--- config.mk ---
export PLATFORM = asap7
export DESIGN_NAME = mux41_rr_arbiter
export DESIGN_NICKNAME = d
export VERILOG_FILES = /design/src/rtl/mux41_rr_arbiter.sv
export SDC_FILE = /design/constraint.sdc
export NUM_CORES = 1
export LEC_CHECK = 0
export BUFFER_PORTS_ARGS = -buffer_cell BUFx3_ASAP7_75t_R
export CORE_MARGIN = 2
export CORE_UTILIZATION = 50
export CORNER = TC
export CTS_BUF_LIST = BUFx2_ASAP7_75t_R BUFx4_ASAP7_75t_R BUFx8_ASAP7_75t_R
export DETAILED_ROUTE_END_ITERATION = 10
export PLACE_DENSITY = 0.73
export RECOVER_POWER = 100
export SLEW_MARGIN = 0
export SYNTH_ARGS = -nofsm -noshare
export SYNTH_HDL_FRONTEND = slang
export SYNTH_SLANG_ARGS = --single-unit
--- constraint.sdc ---
# times in ps, capacitances in fF
create_clock -name clk -period 270 [get_ports clk]
set_input_delay 13.5 -clock clk [delete_from_list [all_inputs] [get_ports clk]]
set_output_delay 13.5 -clock clk [all_outputs]
set_load 5 [all_outputs]
--- src/rtl/mux41_rr_arbiter.sv ---
// Round-robin arbiter sharing one 4:1 bit-select datapath among four requesters.
// A winner holds the grant for a burst that ends on its LAST flag, on reaching
// MAX_BURST accepted beats, or when it withdraws its request. Every burst is
// followed by one IDLE cycle with GNT all zero before the next arbitration.
module mux41_rr_arbiter #(
  parameter int unsigned MAX_BURST = 8   // legal range 1..15
) (
  input  logic       clk,
  input  logic       rst_n,
  input  logic [3:0] REQ,
  input  logic [3:0] LAST,
  input  logic       READY,
  output logic [1:0] S,
  output logic [3:0] GNT,
  output logic       VALID,
  output logic       BUSY
);

  typedef enum logic {
    IDLE = 1'b0,
    XFER = 1'b1
  } state_e;

  localparam logic [3:0] MAX_CNT = 4'(MAX_BURST);

  state_e     state_q, state_d;
  logic [1:0] s_q, s_d;
  logic [3:0] gnt_q, gnt_d;
  logic [3:0] cnt_q, cnt_d;
  logic [1:0] last_q, last_d;
  logic       valid_s;
  logic       accept_s;
  logic [3:0] cnt_inc_s;

  // First requester found scanning last+1, last+2, last+3, last+4 (mod 4).
  // The loop runs from the farthest position down so the nearest one wins.
  function automatic logic [1:0] rr_pick(input logic [1:0] last, input logic [3:0] req);
    logic [1:0] idx;
    rr_pick = last;
    for (int k = 4; k >= 1; k--) begin
      idx = last + 2'(k);
      if (req[idx]) rr_pick = idx;
    end
  endfunction

  function automatic logic [3:0] onehot(input logic [1:0] idx);
    onehot = 4'b0001 << idx;
  endfunction

  // The owner's request qualifies the beat; non-owner requests are ignored.
  assign valid_s   = (state_q == XFER) && REQ[s_q];
  assign accept_s  = valid_s && READY;
  assign cnt_inc_s = cnt_q + 4'd1;

  assign S     = s_q;
  assign GNT   = gnt_q;
  assign VALID = valid_s;
  assign BUSY  = (state_q == XFER);

  // Next-state logic: arbitration in IDLE, beat counting and burst end in XFER.
  always_comb begin
    state_d = state_q;
    s_d     = s_q;
    gnt_d   = gnt_q;
    cnt_d   = cnt_q;
    last_d  = last_q;
    case (state_q)
      IDLE: begin
        gnt_d = 4'b0000;
        if (REQ != 4'b0000) begin
          s_d     = rr_pick(last_q, REQ);
          gnt_d   = onehot(rr_pick(last_q, REQ));
          cnt_d   = 4'd0;
          state_d = XFER;
        end else begin
          state_d = IDLE;
        end
      end
      XFER: begin
        if (accept_s) begin
          cnt_d = cnt_inc_s;
          if (LAST[s_q] || (cnt_inc_s == MAX_CNT)) begin
            state_d = IDLE;
            gnt_d   = 4'b0000;
            cnt_d   = 4'd0;
            last_d  = s_q;
          end else begin
            state_d = XFER;
          end
        end else if (!REQ[s_q]) begin
          // Withdrawal: VALID is low, so no beat is lost.
          state_d = IDLE;
          gnt_d   = 4'b0000;
          cnt_d   = 4'd0;
          last_d  = s_q;
        end else begin
          state_d = XFER;
        end
      end
      default: begin
        state_d = IDLE;
        gnt_d   = 4'b0000;
        cnt_d   = 4'd0;
      end
    endcase
  end

  // State and output registers; reset makes requester 0 the first winner.
  always_ff @(posedge clk or negedge rst_n) begin
    if (!rst_n) begin
      state_q <= IDLE;
      s_q     <= 2'b00;
      gnt_q   <= 4'b0000;
      cnt_q   <= 4'd0;
      last_q  <= 2'd3;
    end else begin
      state_q <= state_d;
      s_q     <= s_d;
      gnt_q   <= gnt_d;
      cnt_q   <= cnt_d;
      last_q  <= last_d;
    end
  end

endmodule

# After elaboration in Yosys (flattened, before gate mapping)
# Cells that the tools add are included.
[totals] ff_bits=13 in_bits=11 out_inout_bits=8 word_cells=61
[op_classes] add_sub_neg=4 order_cmp=4 n_eq_ne=6 n_shift=1 muxes=32 n_bitwise=1 reduce_logical=8
[op_table] cell="4-bit two-way mux" count=7
[op_table] cell="2-bit two-way mux" count=8
[op_table] cell="4-bit one-hot mux with 2 select lines" count=2
[op_table] cell="2-bit by 3-bit < comparator with 1-bit output, second input constant" count=4
[op_table] cell="1-bit binary-select mux with 2-bit select" count=5
[op_table] cell="1-bit two-way mux" count=9
[op_table] cell="2-bit AND reduction" count=3
[op_table] cell="2-bit adder, second input constant" count=2
[op_table] cell="4-bit by 1-bit adder with 4-bit output, second input constant" count=1
[op_table] cell="4-bit equality test, second input constant" count=1
[op_table] cell="2-bit inequality test, second input constant" count=2
[op_table] cell="4-bit nonzero test" count=1
[op_table] cell="1-bit by 2-bit << shifter with 4-bit output, first input constant" count=1
[op_table] cell="3-bit by 2-bit inequality test with 1-bit output, second input constant" count=1
[op_table] cell="3-bit inequality test, second input constant" count=1
[op_table] cell="3-bit AND reduction" count=1
[op_table] cell="2-bit by 1-bit adder with 2-bit output, second input constant" count=1
[op_table] cell="1-bit logical AND" count=2
[op_table] cell="2-bit by 1-bit inequality test with 1-bit output, second input constant" count=1
[op_table] cell="1-bit one-hot mux with 2 select lines" count=1
[op_table] cell="1-bit logical OR" count=1
[op_table] cell="1-bit inverter" count=1

# Depth between registers and ports, before layout
# Gate-level depths: netlist (run 1).
[depth] word_depth=11 depth_mapped=7 mapped_depth_nobuf=5

# Worst setup path before layout (run 1)
# OpenSTA, ideal clock, no wires.
[synth_timing] path_kind="register to register" startpoint="reg s_q[1] (netlist: S[1])" endpoint="reg last_q[1]" setup_ps=18.8 arrival_time_ps=239.8 t_required_ps=251.2 slack_ps=11.4 stages_incl_launch_ff=6 path_buffers=0 synth_period_minus_slack_ps=258.6 cell_sequence="DFFASRHQNx1 INVx2 AND2x2 AOI221x1 AO211x2 OA21x2"
[synth_between] elab_chain_cells=6 elab_cells_between_ends=13 cone_classes="eq/ne (2); mux (7); reduce/logical (4)"
[synth_rtl] element="from (decl)" line_no="27" source="logic [1:0] s_q, s_d;"
[synth_rtl] element="from (signal assigned)" line_no="112" source="s_q <= 2'b00;"
[synth_rtl] element="from (signal assigned)" line_no="118" source="s_q <= s_d;"
[synth_rtl] element="1-bit binary-select mux with 2-bit select" line_no="51, 90"
[synth_rtl] element="1-bit two-way mux (implied by the code)" line_no="51, 90"
[synth_rtl] element="1-bit logical AND" line_no="51" source="assign valid_s = (state_q == XFER) && REQ[s_q];"
[synth_rtl] element="1-bit logical AND" line_no="52" source="assign accept_s = valid_s && READY;"
[synth_rtl] element="2-bit by 1-bit inequality test with 1-bit output (no line) / 2-bit inequality test (equally long branches)"
[synth_rtl] element="3-bit AND reduction (no line)"
[synth_rtl] element="to (signal assigned)" line_no="121" source="last_q <= last_d;"
[synth_rtl] element="to (decl)" line_no="30" source="logic [1:0] last_q, last_d;"
# Parallel ways exist; a longest one is shown, timed or not. The select of a mux whose other input is x is not followed.
# A chain may end at the register's enable or synchronous reset.

# Worst setup path after layout (run 1)
[layout_timing] startpoint="reg s_q[0] (netlist: S[0])" endpoint="reg last_q[0]"
# The elaborated chain is that of the path after synthesis.

==> results.txt, run 1 <==
Total clock sinks: 13
Number of buffers between clock root and the deepest sink: 2
RSZ-0062 raised after global routing: false
Antenna diode count: 0
Critical R2R Launch: S[0]
Share of synthesized cell area in and, or, nand and nor gates: 21.8%
Clock Pin Slew Worst Setup and Hold Paths: 25 ps
Die Area: 83.4 um^2
Cell depth of the worst flop-to-flop path: 6
Starting density of the core: 53.4%
Kind of start point of the critical path: register
Number of distinct library cell variants in the gate-level netlist after synthesis: 28
Post-Route Setup TNS: 0 ps
Crit path largest cell delay: 77 ps
Top FF cell, synth: DFFASRHQNx1
Wire length of the first global-routing pass: 430 um
Status: finished, final reports clean
Grt peak-use layer: M3
Overall power after layout: 0.398 mW
DRT antenna net count: 0
Half-perimeter wire length after placement: 229 um
Part of the Yosys area used for sequential elements: 37.4%
Worst relative slew slack: 77.5%
Max rail drop VDD: 8.99 mV
Drt drc: 0
TritonCTS clock tree: built
M4 layer usage reported by global route: 1.37%
Placeable core region: 24.7 um^2
Vias in the first global route: 947
Cell breakdown of the critical path: AND2x2 -> AO21x1 -> AOI221x1 -> BUFx2 -> AOI21x1 -> OA21x2
Starting DRC count in detailed routing: 27
Pre-CTS worst setup slack: 14.3 ps
CTS Root Cell: BUFx2
Placer congestion estimate: 0.499
Combinational family with the most area after synthesis: compound AO/OA/AOI/OAI gates
R2r setup slk: 8 ps
Worst flop-to-flop path endpoint: last_q[0]
Post-synthesis share of cell area spent on full adders, half adders and majority gates: 0%
Detailed-route wire length: 282 um
Power Dens Cells: 23,000 mW/mm^2
Post-Syn Area per Cell: 0.134 um^2
Critical-path cell with the highest stage delay: DFFASRHQNx1
Total of flip-flops plus latches after synthesis: 13
Period utilisation layout: 96.9%
Yosys warning total: 1
Post-synthesis compound-gate area fraction: 32.0%
Final standard cell count with taps included and fillers excluded: 178
Critical Path RT: 298 ps
Global-route congestion overflow total: 0
Transition time at the pin with the least slew margin: 71.9 ps
Total number of nets in the final design: 154
Global-route M3 utilization: 8.39%
Via total after detailed routing: 1,091
Worst-path maximum fanout: 5
Syn-to-layout area delta: 31.4%
H-tree depth: 1
Number of hold violations in the final report: 0
Max Transition Viols Final: 0
Asr flop ratio synth: 100%
Die width: 9.13 um
Latest clock arrival within the worst-skew pair: 42 ps
Most frequent standard cell in the layout excluding fill and tap cells: BUFx3
Data arrival time at the worst-slack endpoint: 290 ps
Area of the mapped netlist: 13.2 um^2
Number of max-cap violations: 0
Drt via density: 6.13
Most used cells in the layout excluding fill and tap cells: BUFx3 (16), BUFx2 (15), INVx1 (14), DFFASRHQNx1 (13), TIEHIx1 (13)
Max Fclk: 3820 MHz
Proportion of layout cells with a drive suffix above 1: 46.5%
Setup violations, final: 0
Floorplan die height: 9.13 um
Average wire per standard cell: 1.58 um
Cell count after synthesis: 98
Number of filler instances in the final layout: 147
I/O Buffers: 18
Leakage: 12.2 nW
Kind of path behind the tightest hold check: input port to async pin
Post-synthesis share of cell area spent on xor and xnor gates: 0%
Number of iterations in the first detailed-routing pass: 2
Crit path capture type: register
Pin count of the biggest net entering global routing: 14
Number of cells in the design after placement: 170
Setup CP Type: register to register
Minimum period implied by the final worst setup slack: 262 ps
Number of rows created at floorplan: 18
Top-level I/O count: 19
TritonCTS buffer count: 3
Setup ws final: 8.45 ps
Worst clock skew: 3.37 ps
GRT Resource Usage Total: 3.85%
M2 routing resource usage after global routing: 7.45%
[what timing repair did]
action,CTS,global route
hold buffers,2,0
endpoints found under the setup margin,0,1
setup buffers,0,1
gates resized for setup,0,2
endpoints found under the hold margin,13,0
[flip-flops by register name, summed over array words and instances, names as in the netlist]
| register | flops |
|---|---|
| GNT | 4 |
| S | 2 |
| BUSY | 1 |
| last_q | 2 |
| cnt_q | 4 |
[cells by family (layout without fill, tap and decap cells)]
group,Yosys count,count (layout)
buffers and inverters,19,50
AND/OR/NAND/NOR,32,32
AO/OA/AOI/OAI,33,34
flip-flops,13,13
other,1,13
[routing by layer]
| layer | share of wire, % | routed length [um] |
|---|---|---|
| M2 | 34 | 95 |
| M3 | 55 | 156 |
| M4 | 7.1 | 20 |
| M5 | 3.5 | 10 |
| M6 | 0 | 0 |
| M7 | 0 | 0 |
[worst max-delay path by stage]
stage,startpoint,to,depth (start not counted)
after floorplan,S[1],last_q[1],5
after global placement,S[0],last_q[0],5
after detailed placement,S[0],last_q[0],5
after CTS,S[0],VALID,5
after global routing,S[0],VALID,5
final,S[0],last_q[0],6
[through the flow]
stage,utilization [%],hold slack (ps),cell area (um^2)
detailed placement,67.8,15.1,16.7
global placement,67.8,14.8,16.7
CTS,69.6,1.57,17.2
finish,70.2,1.41,17.3
global route,70.2,1.25,17.3
floorplan,-,-13.2,13.7
[Yosys cell counts (3+ instances only)]
master | n | area (um^2)
INVx1 | 14 | 0.612
NAND2x1 | 6 | 0.525
OAI22x1 | 4 | 0.583
OR2x2 | 3 | 0.262
DFFASRHQNx1 | 13 | 4.93
AO21x1 | 8 | 0.700
AOI21x1 | 4 | 0.467
NOR2x1 | 4 | 0.350
AO211x2 | 3 | 0.700
OA21x2 | 6 | 0.612
AND2x2 | 11 | 0.962
[power breakdown]
part	internal (mW)	switching, mW
clock network	0.0151	0.0186
logic	0.119	0.141
registers	0.0797	0.0244
[worst max-delay path, delay by kind of cell (launching register included)]
| kind | cells | cell delay (ps) |
|---|---|---|
| AO/OA/AOI/OAI | 4 | 105 |
| AND/OR/NAND/NOR | 1 | 27 |
| buffers and inverters | 1 | 38 |
| flip-flops | 1 | 77 |
[cell type report]
cell class	count	area, um^2	area share [%]
inverter	17	0.831	4.80
tie	13	0.569	3.28
clock buffer	4	0.292	1.68
multi-input combinational	66	7.22	41.7
sequential	13	4.93	28.5
tap	36	1.05	6.06
timing repair buffer	29	2.43	14.1
Note: power is estimated with default switching activity, not from simulation.
==> run 2: changes to the inputs <==
- CORE_ASPECT_RATIO: default -> 1.5
- CORE_UTILIZATION: 50 -> 51
- PLACE_DENSITY: 0.73 -> 0.74
==> run 2 against run 1 <==
Effect of this change:
- utilization is 1.0 points higher
- combinational power is 5% lower
- first-iteration DRC count is 15% lower
- die area is 0.12% lower
- via count is 6.9% lower
- worst setup slack better by 8.8 ps
- largest power group unchanged
- sequential share of layout area is 0.31 points higher
- clock-buffer cell count is 1 lower
- register-to-register slack better by 9 ps
- clock skew is 0.39 ps higher
- global-route usage hardly changed
- wire length is 6.7% lower
==> results.txt, run 2 (synthesized netlist as in run 1, its figures left out) <==
TritonCTS buffer count: 3
Clock Pin Slew Worst Setup and Hold Paths: 26 ps
Number of buffers between clock root and the deepest sink: 2
Average wire per standard cell: 1.45 um
Top Family by Delay on Critical Path: compound AO/OA/AOI/OAI gates
Leakage: 11.6 nW
Global-route congestion overflow total: 0
Number of iterations in the first detailed-routing pass: 2
Antenna diode count: 0
Max Fclk: 3960 MHz
H-tree depth: 1
Worst clock skew: 3.76 ps
GRT Resource Usage Total: 3.87%
Most frequent standard cell in the layout excluding fill and tap cells: BUFx2
Worst hold slack: 17.0 ps
Starting density of the core: 54.8%
I/O Buffers: 18
TritonCTS clock tree: built
Vias in the first global route: 946
Critical-path cell with the highest stage delay: DFFASRHQNx1
Bufs and invs on worst path: 1
Max rail drop VDD: 10.1 mV
Pin count of the biggest net entering global routing: 14
Total number of nets in the final design: 150
Number of cells in the design after placement: 173
Setup CP Type: register to register
Cell breakdown of the critical path: AND2x2 -> AO21x1 -> AOI221x1 -> BUFx2 -> AO211x2 -> OA21x2
Syn-to-layout area delta: 30.0%
Number of hold violations in the final report: 0
Minimum period implied by the final worst setup slack: 253 ps
Crit path largest cell delay: 78 ps
Die Area: 83.3 um^2
Placeable core region: 24.1 um^2
Worst-path maximum fanout: 6
Setup violations, final: 0
Final standard cell count with taps included and fillers excluded: 182
Number of max-cap violations: 0
Post-Route Setup TNS: 0 ps
Drt drc: 0
Critical path startpoint: S[0]
Latest clock arrival within the worst-skew pair: 42 ps
Transition time at the pin with the least slew margin: 67.4 ps
CTS Root Cell: BUFx2
Most used cells in the layout excluding fill and tap cells: BUFx2 (15), INVx1 (14), DFFASRHQNx1 (13), TIEHIx1 (13), BUFx3 (13)
Power Dens Cells: 22,500 mW/mm^2
Floorplan die height: 10.2 um
RSZ-0062 raised after global routing: false
Drt via density: 5.58
DRT antenna net count: 0
Status: finished, final reports clean
Kind of path behind the tightest hold check: input port to async pin
Proportion of layout cells with a drive suffix above 1: 45.7%
Top-level I/O count: 19
Critical Path RT: 298 ps
Max Transition Viols Final: 0
Total clock sinks: 13
Wire length of the first global-routing pass: 422 um
Detailed-route wire length: 263 um
Period utilisation layout: 93.6%
Crit path capture type: register
Die width: 8.15 um
Placer congestion estimate: 0.543
Data arrival time at the worst-slack endpoint: 280 ps
Half-perimeter wire length after placement: 220 um
Number of rows created at floorplan: 22
Critical R2R Launch: S[0]
Starting DRC count in detailed routing: 23
Via total after detailed routing: 1,016
Number of cells upsized or downsized after cts: 0
Kind of start point of the critical path: register
Worst relative slew slack: 78.9%
run 2: cell count changes in the layout (fill, tap and decap cells not counted):
cell    delta
AO22x1     -1
INVx2      +1
BUFx4f     -2
BUFx6f     +1
BUFx3      -3
run 2: area by class of cell:
cell class,instances,area (um^2)
multi-input combinational,65,7.09
timing repair buffer,26,2.16
fill,141,6.93
inverter,17,0.831
clock buffer,3,0.219
clock inverter,1,0.0583
sequential,13,4.93
tie,13,0.569
tap,44,1.28
run 2: metal layers:
metal / track usage [%] / up-vias / routed length, um
M2: 7.04 / 542 / 88
M5: 1.41 / 0 / 18
M6: 0 / 0 / 0
M1: - / 405 / -
M3: 8.46 / 56 / 134
M4: 1.80 / 13 / 22
M7: 0 / - / 0
run 2: per-stage QoR:
stage                     total power, mW  utilization (%)  worst slack (ps)  instance area (um^2)
final                               0.385             71.2              17.2                  17.1
after CTS                           0.384             70.5              2.28                  17.0
after global placement              0.350             68.7              11.7                  16.5
after floorplan                     0.305                -              11.4                  13.7
after detailed placement            0.353             68.7              3.67                  16.5
after global routing                0.400             71.2              9.09                  17.1
run 2: power by group:
group          internal, mW  leakage (nW)  switching (mW)
Sequential           0.0797          2.11          0.0272
Clock                0.0124         0.256          0.0193
Combinational         0.113          9.29           0.133
Total                 0.205          11.6           0.179
run 2: worst paths after layout:
kind	cells after the start	end	slack (ps)
hold reg to reg	1	GNT[1]	56
max in group asynchronous	4	last_q[0]	211
setup / recovery	6	last_q[0]	17
setup reg to reg	6	last_q[0]	17
min in group clk	4	cnt_q[0]	26
hold / removal	4	GNT[2]	17
run 2: worst min-delay path, delay by kind of cell:
kind,cells,cell delay (ps)
buf+inv,4,81
run 2: timing repair:
item                       4_1_cts  5_1_grt
hold buffers                     2        1
setup endpoints to repair        0        3
setup buffers                    0        2
hold endpoints to repair        13        2
==> run 3: changes to the inputs <==
- PLACE_DENSITY: 0.74 -> default
- PLACE_DENSITY_LB_ADDON: default -> 0.08
==> run 3 against run 2 <==
Effect of this change:
- cell count down 1.1%
- clock skew up 0.70 ps
- non-clock buffer count down 2
- critical path depth down 1
- critical endpoint unchanged
- critical path type unchanged
- global-route usage up 0.23 points
==> results.txt, run 3 (synthesized netlist as in run 1, its figures left out) <==
Placeable core region: 24.1 um^2
Sequential cell area: 4.93 um^2
Total number of nets in the final design: 148
Average wire per standard cell: 1.53 um
Drt drc: 0
Top-level I/O count: 19
Half-perimeter wire length after placement: 232 um
Sequential power share: 28.6%
Transition time at the pin with the least slew margin: 83.6 ps
TritonCTS buffer count: 3
Max Transition Viols Final: 0
Die Area: 83.3 um^2
Starting density of the core: 54.8%
Clock Pin Slew Worst Setup and Hold Paths: 27 ps
Proportion of total power due to net switching: 47.3%
Worst hold slack: 16.1 ps
H-tree depth: 1
RSZ-0062 raised after global routing: false
Power Dens Cells: 22,300 mW/mm^2
Vias in the first global route: 987
Number of iterations in the first detailed-routing pass: 2
Crit path capture type: register
Placer congestion estimate: 0.548
Latest clock arrival within the worst-skew pair: 43 ps
TritonCTS clock tree: built
Sw power: 0.178 mW
Number of rows created at floorplan: 22
Die width: 8.15 um
Worst-path maximum fanout: 6
Drt via density: 5.64
Kind of start point of the critical path: register
Period utilisation layout: 97.9%
Leakage: 11.3 nW
Proportion of layout cells with a drive suffix above 1: 44.1%
Setup CP Type: register to register
Setup bufs post-CTS: 0
Number of max-cap violations: 0
Detailed-route wire length: 276 um
Number of buffers between clock root and the deepest sink: 2
Syn-to-layout area delta: 28.3%
Relative contribution of combinational cells to total power: 63.0%
Number of hold violations in the final report: 0
Data arrival time at the worst-slack endpoint: 292 ps
Starting DRC count in detailed routing: 48
Worst relative slew slack: 73.9%
Setup violations, final: 0
Antenna diode count: 0
Global-route congestion overflow total: 0
Cell depth of the worst flop-to-flop path: 5
Total clock sinks: 13
Area taken by multi-input logic gates: 7.07 um^2
Worst clock skew: 4.46 ps
Number of cells upsized or downsized after cts: 0
Max Fclk: 3780 MHz
GRT Resource Usage Total: 4.10%
Internal Pwr Total: 0.199 mW
Floorplan die height: 10.2 um
Number of filler instances in the final layout: 145
Via total after detailed routing: 1,015
R2r setup slk: 6 ps
Most used cells in the layout excluding fill and tap cells: INVx1 (14), BUFx3 (14), DFFASRHQNx1 (13), TIEHIx1 (13), BUFx2 (13)
Wire length of the first global-routing pass: 444 um
Kind of path behind the tightest hold check: input port to async pin
Pin count of the biggest net entering global routing: 14
Critical R2R Launch: S[0]
DRT antenna net count: 0
CTS Root Cell: BUFx2
Max rail drop VDD: 9.22 mV
I/O Buffers: 18
Clock network fraction of total power: 8.5%
Status: finished, final reports clean
Minimum period implied by the final worst setup slack: 264 ps
Critical Path RT: 297 ps
Worst flop-to-flop path endpoint: last_q[0]
Post-Route Setup TNS: 0 ps
==> run 3: cell count changes in the layout (fill, tap and decap cells not counted) <==
cell / delta
AO21x2: -1
BUFx6f: -1
BUFx3: +1
BUFx2: -2
AO21x1: +1
==> run 3: area by class of cell <==
class	instances	share of cell area, %
clock buffer	3	1.29
clock inverter	1	0.345
inverter	17	4.91
multi-input combinational	65	41.8
sequential	13	29.1
tap	44	7.59
tie	13	3.36
timing repair buffer	24	11.6
==> run 3: worst max-delay path by stage <==
stage	from	endpoint	slack (ps)	cells after the start
global placement	S[0]	last_q[1]	12	5
floorplan	S[1]	last_q[1]	11	5
detailed placement	S[0]	last_q[1]	8	5
finish	S[0]	last_q[0]	6	5
CTS	S[0]	last_q[1]	6	5
global route	S[0]	VALID	0.5	4
==> run 3: through the flow <==
step                cell area, um^2  util, %  setup slack, ps  total power, mW  cells
finish                         16.9     70.3             5.55            0.377    180
floorplan                      13.7        -             11.4            0.305    110
CTS                            17.0     70.8             5.77            0.386    180
global route                   16.9     70.3            0.526            0.392    180
detailed placement             16.5     68.7             8.31            0.354    173
global placement               16.5     68.7             11.6            0.350    173
==> run 3: routing by layer <==
metal | wire, um | GRT usage (%)
M2 | 85 | 6.79
M3 | 149 | 9.55
M4 | 21 | 1.51
M5 | 20 | 1.91
M6 | 0 | 0
M7 | 0 | 0
==> run 3: critical path: stages (launching register included) <==
cell and delay, ps:
DFFASRHQNx1 78, AND2x2 32, AO21x1 27, AOI221x1 46, AO211x2 46, OA21x2 21
==> run 3: repair_timing <==
action	in CTS	in global routing
hold buffers	3	0
endpoints found under the setup margin	0	1
endpoints found under the hold margin	13	0
==> run 3: power by group through the flow <==
stage,sequential (mW),clock [mW],combinational [mW]
after detailed placement,0.110,0,0.244
after global routing,0.110,0.0355,0.247
after CTS,0.108,0.0326,0.245
after global placement,0.109,0,0.241
after floorplan,0.102,0,0.202
final,0.108,0.0319,0.237
